<file path="config.mk">
export PLATFORM = asap7
export DESIGN_NAME = dcache_fill
export DESIGN_NICKNAME = d
export VERILOG_FILES = /design/src/rtl/dcache_fill_pkg.sv /design/src/rtl/dcache_fill_qspi_nib_shift.sv /design/src/rtl/dcache_fill.sv
export SDC_FILE = /design/constraint.sdc
export NUM_CORES = 1
export LEC_CHECK = 0
export BUFFER_PORTS_ARGS = -buffer_cell BUFx2_ASAP7_75t_R
export CELL_PAD_IN_SITES_DETAIL_PLACEMENT = 0
export CELL_PAD_IN_SITES_GLOBAL_PLACEMENT = 1
export CORE_MARGIN = 2.5
export CORE_UTILIZATION = 37
export CORNER = TC
export DETAILED_ROUTE_END_ITERATION = 10
export PLACE_DENSITY_LB_ADDON = 0.2
export SLEW_MARGIN = 20
export SYNTH_ARGS = -nofsm -noshare
export SYNTH_HDL_FRONTEND = slang
export SYNTH_SLANG_ARGS = --single-unit
</file>
<file path="constraint.sdc">
# times in ps, capacitances in fF
create_clock -name clk -period 401 [get_ports clk]
set_input_delay 80.2 -clock clk [delete_from_list [all_inputs] [get_ports clk]]
set_output_delay 80.2 -clock clk [all_outputs]
set_load 5 [all_outputs]
</file>
<file path="src/rtl/dcache_fill_pkg.sv">
// rtl/dcache_fill_pkg.sv - shared types and constants for the dcache line fill/writeback engine
// Contents: FSM state enum, serial bus command opcodes, bus address width,
//           header geometry and a small max helper for counter sizing.
package dcache_fill_pkg;

    typedef enum logic [3:0] {
        IDLE     = 4'd0,
        WB_CMD   = 4'd1,
        WB_ADDR  = 4'd2,
        WB_DATA  = 4'd3,
        WB_GAP   = 4'd4,
        RD_CMD   = 4'd5,
        RD_ADDR  = 4'd6,
        RD_DUMMY = 4'd7,
        RD_DATA  = 4'd8,
        DONE     = 4'd9
    } fill_state_t;

    localparam logic [7:0] CMD_QWRITE = 8'h38;
    localparam logic [7:0] CMD_QREAD  = 8'hEB;
    localparam int         BUS_AW     = 24;

    // Header = {cmd, addr}, sent MSB nibble first.
    localparam int HDR_W     = 8 + BUS_AW;
    localparam int CMD_NIBS  = 2;
    localparam int ADDR_NIBS = BUS_AW / 4;

    function automatic int max_of4(input int a, input int b, input int c, input int d);
        int m;
        m = a;
        if (b > m) m = b;
        if (c > m) m = c;
        if (d > m) m = d;
        return m;
    endfunction

endpackage

</file>
<file path="src/rtl/dcache_fill_qspi_nib_shift.sv">
// rtl/dcache_fill_qspi_nib_shift.sv - nibble-serialising shift register for bus command+address headers
// Ports: clk, reset (sync, active-high); load/load_data capture a full {cmd,addr}
//        header; shift moves it up one nibble; nib is the current top nibble.
module qspi_nib_shift
    import dcache_fill_pkg::*;
(
    input  logic             clk,
    input  logic             reset,
    input  logic             load,
    input  logic [HDR_W-1:0] load_data,
    input  logic             shift,
    output logic [3:0]       nib
);

    logic [HDR_W-1:0] sreg;

    // load wins over shift: the read header is loaded on the last gap cycle,
    // when no header is being emitted.
    always_ff @(posedge clk) begin
        if (reset) begin
            sreg <= '0;
        end else if (load) begin
            sreg <= load_data;
        end else if (shift) begin
            sreg <= {sreg[HDR_W-5:0], 4'h0};
        end
    end

    assign nib = sreg[HDR_W-1 -: 4];

endmodule

</file>
<file path="src/rtl/dcache_fill.sv">
// rtl/dcache_fill.sv - dcache miss engine: optional victim writeback, then line fill over a nibble-wide serial bus
// Ports: clk, reset (sync, active-high); start/paddr/fault request a miss;
//        push/pull/tag/dwrite come from dcache; rstrobe_d/wstrobe_d/dread go to dcache;
//        busy/done report progress; mem_cs_n/mem_oe/mem_out/mem_in form the serial bus.
module dcache_fill
    import dcache_fill_pkg::*;
#(
    parameter int LINE_LENGTH = 4,
    parameter int NLINES      = 4,
    parameter int PA          = 22,
    parameter int DUMMY       = 4,
    parameter int CS_GAP      = 1
) (
    input  logic                               clk,
    input  logic                               reset,
    input  logic                               start,
    input  logic [PA-1:0]                      paddr,
    input  logic                               fault,
    input  logic                               push,
    input  logic                               pull,
    input  logic [PA-$clog2(LINE_LENGTH)-1:0]  tag,
    input  logic [3:0]                         dwrite,
    output logic                               rstrobe_d,
    output logic                               wstrobe_d,
    output logic [3:0]                         dread,
    output logic                               busy,
    output logic                               done,
    output logic                               mem_cs_n,
    output logic                               mem_oe,
    output logic [3:0]                         mem_out,
    input  logic [3:0]                         mem_in
);

    localparam int OFF_W   = $clog2(LINE_LENGTH);
    localparam int LINE_W  = PA - OFF_W;
    localparam int NIB     = 2 * LINE_LENGTH;
    localparam int CNT_MAX = max_of4(NIB, DUMMY, CS_GAP, ADDR_NIBS);
    localparam int CW      = $clog2(CNT_MAX + 1);

    // Counter reload values: each state lasts (value + 1) cycles.
    localparam logic [CW-1:0] CNT_CMD   = CW'(CMD_NIBS - 1);
    localparam logic [CW-1:0] CNT_ADDR  = CW'(ADDR_NIBS - 1);
    localparam logic [CW-1:0] CNT_DATA  = CW'(NIB - 1);
    localparam logic [CW-1:0] CNT_GAP   = CW'(CS_GAP - 1);
    localparam logic [CW-1:0] CNT_DUMMY = CW'(DUMMY - 1);

    if (LINE_LENGTH < 2 || (1 << OFF_W) != LINE_LENGTH) begin : g_bad_line_length
        $error("LINE_LENGTH must be a power of two >= 2");
    end
    if (NLINES < 1 || (1 << $clog2(NLINES)) != NLINES) begin : g_bad_nlines
        $error("NLINES must be a power of two");
    end
    if (PA > BUS_AW || PA <= OFF_W) begin : g_bad_pa
        $error("PA must fit the 24-bit bus address");
    end
    if (DUMMY < 1 || CS_GAP < 1) begin : g_bad_timing
        $error("DUMMY and CS_GAP must be >= 1");
    end

    fill_state_t       state, next_state;
    logic [CW-1:0]     cnt, next_cnt;
    logic [LINE_W-1:0] rd_line;
    logic [LINE_W-1:0] rd_line_src;
    logic              accept;
    logic              last;
    logic              hdr_load;
    logic              hdr_shift;
    logic [HDR_W-1:0]  hdr_data;
    logic [3:0]        hdr_nib;
    logic [BUS_AW-1:0] wb_bus_addr;
    logic [BUS_AW-1:0] rd_bus_addr;

    // The byte offset of the miss address is irrelevant: whole lines move.
    logic unused_paddr_offset;
    assign unused_paddr_offset = ^paddr[OFF_W-1:0];

    assign accept = start && pull && !fault;
    assign last   = (cnt == '0);

    // At accept the line address comes straight from paddr; afterwards from
    // the copy latched then, so the read header reload after writeback does
    // not depend on upstream still holding paddr.
    assign rd_line_src = (state == IDLE) ? paddr[PA-1:OFF_W] : rd_line;
    assign wb_bus_addr = BUS_AW'({tag, {OFF_W{1'b0}}});
    assign rd_bus_addr = BUS_AW'({rd_line_src, {OFF_W{1'b0}}});

    always_ff @(posedge clk) begin
        if (reset) begin
            state   <= IDLE;
            cnt     <= '0;
            rd_line <= '0;
        end else begin
            state <= next_state;
            cnt   <= next_cnt;
            if (state == IDLE && accept) begin
                rd_line <= paddr[PA-1:OFF_W];
            end
        end
    end

    always_comb begin
        next_state = state;
        next_cnt   = cnt - CW'(1);
        hdr_load   = 1'b0;
        hdr_shift  = 1'b0;
        hdr_data   = {CMD_QREAD, rd_bus_addr};
        rstrobe_d  = 1'b0;
        wstrobe_d  = 1'b0;
        dread      = 4'h0;
        done       = 1'b0;
        mem_cs_n   = 1'b1;
        mem_oe     = 1'b0;
        mem_out    = 4'h0;

        case (state)
            IDLE: begin
                next_cnt = cnt;
                if (accept) begin
                    hdr_load   = 1'b1;
                    hdr_data   = push ? {CMD_QWRITE, wb_bus_addr} : {CMD_QREAD, rd_bus_addr};
                    next_state = push ? WB_CMD : RD_CMD;
                    next_cnt   = CNT_CMD;
                end
            end
            WB_CMD, RD_CMD: begin
                mem_cs_n  = 1'b0;
                mem_oe    = 1'b1;
                mem_out   = hdr_nib;
                hdr_shift = 1'b1;
                if (last) begin
                    next_state = (state == WB_CMD) ? WB_ADDR : RD_ADDR;
                    next_cnt   = CNT_ADDR;
                end
            end
            WB_ADDR: begin
                mem_cs_n  = 1'b0;
                mem_oe    = 1'b1;
                mem_out   = hdr_nib;
                hdr_shift = 1'b1;
                if (last) begin
                    next_state = WB_DATA;
                    next_cnt   = CNT_DATA;
                end
            end
            WB_DATA: begin
                // dcache presents the nibble at its current offset; forwarding it
                // in the same cycle keeps the strobe unbroken across the line.
                mem_cs_n  = 1'b0;
                mem_oe    = 1'b1;
                mem_out   = dwrite;
                rstrobe_d = 1'b1;
                if (last) begin
                    next_state = WB_GAP;
                    next_cnt   = CNT_GAP;
                end
            end
            WB_GAP: begin
                if (last) begin
                    hdr_load   = 1'b1;
                    next_state = RD_CMD;
                    next_cnt   = CNT_CMD;
                end
            end
            RD_ADDR: begin
                mem_cs_n  = 1'b0;
                mem_oe    = 1'b1;
                mem_out   = hdr_nib;
                hdr_shift = 1'b1;
                if (last) begin
                    next_state = RD_DUMMY;
                    next_cnt   = CNT_DUMMY;
                end
            end
            RD_DUMMY: begin
                mem_cs_n = 1'b0;
                if (last) begin
                    next_state = RD_DATA;
                    next_cnt   = CNT_DATA;
                end
            end
            RD_DATA: begin
                mem_cs_n  = 1'b0;
                wstrobe_d = 1'b1;
                dread     = mem_in;
                if (last) begin
                    next_state = DONE;
                    next_cnt   = '0;
                end
            end
            DONE: begin
                done       = 1'b1;
                next_state = IDLE;
                next_cnt   = '0;
            end
            default: begin
                next_state = IDLE;
                next_cnt   = '0;
            end
        endcase
    end

    assign busy = (state != IDLE);

    qspi_nib_shift u_hdr (
        .clk       (clk),
        .reset     (reset),
        .load      (hdr_load),
        .load_data (hdr_data),
        .shift     (hdr_shift),
        .nib       (hdr_nib)
    );

endmodule

</file>
# Word-level counts from Yosys, hierarchy flattened
# Index checks and enable logic that the tools add are counted.
# totals
reg_bits	60
output_inout_bits	14
# op_classes
eq_ne	17
n_mux	35
reduce_logical	15
n_addsub	1
# ops
cell	n
2-to-1 mux 32 bit	5
2-to-1 mux 4 bit	15
one-hot mux 4 bit (8 select lines)	1
one-hot mux 4 bit (6 select lines)	1
2-to-1 mux 20 bit	1
equality test 4 x 3 -> 1 bit, second input constant	4
!= test 2 bit, second input constant	8
equality test 4 x 2 -> 1 bit, second input constant	2
equality test 4 bit, second input constant	2
logical NOT 4 bit	2
2-to-1 mux 1 bit	8
one-hot mux 4 bit (2 select lines)	1
AND reduction 8 bit	1
OR reduction 7 bit	1
2-to-1 mux 3 bit	2
OR reduction 2 bit	3
OR reduction 5 bit	1
equality test 4 x 1 -> 1 bit, second input constant	1
nonzero test 4 bit	1
OR reduction 4 bit	1
subtractor 4 x 1 -> 4 bit, second input constant	1
logical AND 1 bit	3
one-hot mux 1 bit (2 select lines)	1
nonzero test 2 bit	1
logical NOT 1 bit	1

# Longest topological paths before layout
# logic_depth
ltp_word	6
depth_mapped	7
ltp_nobuf	5

# Modules after synthesis
# A second synthesis with hierarchy kept.
# hier_totals
cells_unflattened	425
area_unflattened_um2	53.450
# by_module_without_submodules
module	area_each_um2	seq_area_each_um2	instances	cells_per_inst
dcache_fill	28.912	8.165	1	242
qspi_nib_shift	24.538	9.331	1	183

# Worst setup path after synthesis
# Ideal clock, no wire load.
# synth_path
path_kind	register -> output
start	register state[0]
end	output port mem_cs_n
t_arrival_ps	262.9
path_slack_ps	57.9
path_buffers	2
required_time_ps	320.8
path_stages_with_launch	7
cell_sequence	DFFHQNx1 BUFx2 AND3x1 BUFx2 NAND2x1 INVx1 AOI21x1
# synth_via
elab_chain_len	3
elab_cells_between_ends	9
# synth_rtl
item	line_no	rtl
start: declaration	dcache_fill.sv:60	fill_state_t state, next_state;
start signal: assignment	dcache_fill.sv:93	state <= next_state;
equality test 4 x 1 -> 1 bit (tied with other cells)	dcache_fill.sv:115	case (state)
OR reduction 7 bit (no line) (*)	-	
2-to-1 mux 1 bit (*)	dcache_fill.sv:115	
end: declaration	dcache_fill.sv:28	output logic mem_cs_n,
# Every way passes the cells marked *; elsewhere a longest branch is shown, timed or not.

# Worst setup path in the final report
# layout_path
start	register state[0]
end	output port busy
# layout_via
elab_chain_len	1
# layout_rtl
item	line_no	rtl
nonzero test 4 bit	dcache_fill.sv:202	assign busy = (state != IDLE);
end: declaration	dcache_fill.sv:26	output logic busy,
# No other way between the ends.

==> results.txt <==
----------------------------------------------------
[Finish]
  Number of antenna diodes ... 0
  Core Util, Final ... 43.48%
  Fraction of layout instances using a drive strength above 1 ... 45.20%
  Filler cell count in the final layout ... 726
  Area of combinational cells with multiple inputs ... 27.77 um2
  Commonest non-fill, non-tap cell in the layout ... BUFx2_ASAP7_75t_R
  FF+latch area ... 16.91 um2
  NumNets Final ... 510
  Most frequent cells in the layout ... 68 x BUFx2_ASAP7_75t_R, 58 x DFFHQNx1_ASAP7_75t_R, 43 x INVx1_ASAP7_75t_R
  Area growth from synthesis to final layout ... 14.75%

[Routing]
  Total number of vias ... 3819
  Starting DRC count in detailed routing ... 98
  Average detailed-routed wire length per instance ... 2.266 um
  Antenna Violating Nets Remaining ... 0
  Iteration count of the initial detailed-routing pass ... 4
  Via-to-Cell Ratio ... 7.046
  Number of DRC violations after detailed routing ... 0
  Total routed wirelength ... 1.228 mm

[Pwr]
  Switching portion of total power ... 38.52%
  Net switching power figure ... 366.0 uW
  Relative contribution of sequential cells to total power ... 28.9%
  Relative contribution of the clock network to total power ... 13.7%
  Total Power Consumption ... 950.1 uW
  Internal power ... 584.1 uW
  Power per Cell Area ... 16750 nW/um2
  VDD IR-drop max ... 3.899 mV
  Combinational Power Share ... 57.3%
  Cell leakage power ... 48.92 nW

[Synth]
  Simple-gate area share of the yosys netlist ... 23.89%
  Cell Area, Synth ... 49.43 um2
  Number of warnings printed during yosys synthesis ... 1
  Number of nets in the synthesized netlist ... 454
  Count of unique library cells instantiated by Yosys ... 32
  Synthesized area per cell ... 0.1242 um2
  Xor/xnor share of the synthesized area ... 1.298%
  Cells after synthesis ... 398
  Post-synthesis share of cell area spent on full adders, half adders and majority gates ... 0%
  Synthesis-stage register bit count ... 58
  Compound-Gate Fraction of Synth Area ... 31.00%
  Largest family of logic cells by synthesized area ... compound AO/OA/AOI/OAI gates
  Part of the Yosys area used for sequential elements ... 34.22%

[CTS]
  Clk root buf ... BUFx4_ASAP7_75t_R
  Post-CTS setup buffer count ... 0
  Cts repair resizes ... 0
  Maximum clock path buffer count ... 2
  Clock latency on the worst-skew pair ... 61 ps
  Clock-pin transition on the worst setup and hold timing paths ... 20 ps
  TritonCTS clock tree ... done
  H-tree levels ... 3
  Hold-fix buffers at CTS ... 0
  Clock sink count ... 58
  Number of CTS-inserted buffers ... 9

[Run status]
  Outcome ... completed

[Place]
  Quantity of I/O buffers inserted on ports ... 67
  Routability Congestion ... 0.5312
  Dpl ws ... 63.37 ps
  HPWL after DPL ... 888.1 um

[Timing]
  Final sum of negative setup slack ... 0 ps
  Crit share post-route ... 95.02%
  Final hold violations ... 0
  Worst hold slack across all endpoints ... 50.08 ps
  Setup repair after global routing missed its margin ... no
  Clock skew ... 3.448 ps
  Number of endpoints failing setup at the final stage ... 0
  Peak clock frequency supported by timing ... 2.624 GHz
  Tmin final ... 381.0 ps
  Max Slew Vio Count ... 0
  Relative slew slack ... 39.79%
  Slew @ Worst Pin ... 192.7 ps
  Worst setup margin ... 19.97 ps

[Setup path]
  Endpoint type of the worst setup path ... output port
  Type of the worst setup path ... reg -> out
  Data required time at the worst endpoint ... 321 ps
  Worst flop-to-flop path endpoint ... u_hdr.sreg[5]
  Length in cells of the worst reg-to-reg path ... 5
  Slowest cell on crit path ... DFFHQNx1_ASAP7_75t_R
  Slowest stage delay, CP ... 71 ps
  Worst Setup Start Kind ... flop
  Critical path peak fanout ... 13
  Source of the worst register-to-register timing path ... state[0]
  Cells traversed along the worst timing path ... AND4x2 > INVx1 > BUFx2
  Internal reg-to-reg setup slack ... 63 ps
  Data arrival time of the critical path ... 301 ps

[Global routing]
  Global-route wire length before repair ... 1.892 mm
  Pin count of the biggest net entering global routing ... 33
  Overflow left after global routing ... 0
  Via count of the first global-routing pass ... 3716
  Overall routing resource usage ... 5.314%

[Floorplanning]
  Starting utilization of the core area ... 37.89%
  Core footprint ... 130.4 um2
  Die extent in x ... 16.56 um
  Cell Rows ... 42
  I/O pin count ... 70
  Die Ht ... 16.56 um
  Die outline area ... 274.1 um2

[Hold path]
  Hold path start ... paddr[13]
  Worst-case hold path end point ... rd_line[11]
  Instance count along the most critical hold path ... 2
  Path class of the lowest-slack min-delay path ... in -> reg

[Flow run]
  Maximum capacitance violations ... 0

----------------------------------------------------
[critical path: cells and delay by family (launching register included)]
kind | cells | cell delay (ps)
AND/OR/NAND/NOR | 1 | 55
flip-flops | 1 | 71
buffers and inverters | 2 | 107
[logic make-up (layout without fill, tap and decap cells)]
logic type	Yosys count	count (layout)
AO/OA/AOI/OAI	128	128
AND/OR/NAND/NOR	130	130
flip-flops	58	58
XOR/XNOR	4	4
buffers and inverters	78	138
[power by group through the flow]
| stage | clock, mW | sequential, mW | combinational [mW] |
|---|---|---|---|
| floorplan | 0 | 0.278 | 0.484 |
| global placement | 0 | 0.282 | 0.543 |
| detailed placement | 0 | 0.283 | 0.544 |
| CTS | 0.132 | 0.275 | 0.547 |
| global route | 0.138 | 0.277 | 0.573 |
| finish | 0.131 | 0.275 | 0.545 |
[metrics by stage]
step / area, um2 / cells
final: 56.72 / 542
after global routing: 56.72 / 542
after CTS: 56.72 / 542
after detailed placement: 55.10 / 527
after global placement: 55.10 / 527
after floorplan: 49.43 / 398
[flip-flops by register name (all words and copies together), names as in the netlist]
signal      flops
state           4
u_hdr.sreg     30
cnt             4
rd_line        20
[cell usage after synthesis]
master	count	area, um2
AO32x1_ASAP7_75t_R	21	2.449
OR2x2_ASAP7_75t_R	12	1.050
NOR2x1_ASAP7_75t_R	5	0.4374
NOR2x2_ASAP7_75t_R	1	0.1458
DFFHQNx1_ASAP7_75t_R	58	16.91
AND4x1_ASAP7_75t_R	5	0.5103
AND3x1_ASAP7_75t_R	17	1.487
BUFx3_ASAP7_75t_R	1	0.08748
OA22x2_ASAP7_75t_R	2	0.2916
NAND2x1_ASAP7_75t_R	33	2.887
AOI21x1_ASAP7_75t_R	20	2.333
AND4x2_ASAP7_75t_R	2	0.2333
OA31x2_ASAP7_75t_R	1	0.2187
AOI211x1_ASAP7_75t_R	4	0.6998
OR3x1_ASAP7_75t_R	23	2.012
OAI21x1_ASAP7_75t_R	1	0.1166
OAI22x1_ASAP7_75t_R	2	0.2916
XOR2x2_ASAP7_75t_R	1	0.1604
AND5x2_ASAP7_75t_R	1	0.2916
AO222x2_ASAP7_75t_R	5	0.8748
BUFx2_ASAP7_75t_R	30	2.187
BUFx6f_ASAP7_75t_R	4	0.5832
AND2x2_ASAP7_75t_R	28	2.449
AO21x1_ASAP7_75t_R	11	0.9623
XNOR2x2_ASAP7_75t_R	3	0.4811
AOI22x1_ASAP7_75t_R	1	0.1458
AOI221x1_ASAP7_75t_R	1	0.2041
INVx1_ASAP7_75t_R	43	1.881
OR4x1_ASAP7_75t_R	3	0.3062
AO221x1_ASAP7_75t_R	3	0.4374
OA21x2_ASAP7_75t_R	16	1.633
OA211x2_ASAP7_75t_R	40	4.666
[final cells by class]
type / instances / area share (%)
Inverter: 43 / 3.316
Clock inverter: 1 / 0.1285
Tap cell: 84 / 4.319
Timing Repair Buffer: 80 / 10.72
Clock buffer: 14 / 2.725
Sequential cell: 58 / 29.82
Multi-Input combinational cell: 262 / 48.97
[routing by layer]
metal	GRT usage, %	wire [um]	share of wire, %
M7	0	0	0
M5	2.054	58	4.7
M4	2.965	122	9.9
M6	0	0	0
M3	9.204	522	43
M2	11.90	524	43
[worst max-delay path by stage]
stage                  start             to  slack, ps  cells after the start
finish              state[0]           busy         20                      3
global placement    state[0]  u_hdr.sreg[5]         64                      5
floorplan           state[0]       mem_cs_n         58                      6
CTS                 state[0]           busy         17                      3
global route        state[0]           busy          7                      3
detailed placement  state[0]  u_hdr.sreg[5]         63                      5
Note: power is estimated with default switching activity, not from simulation.
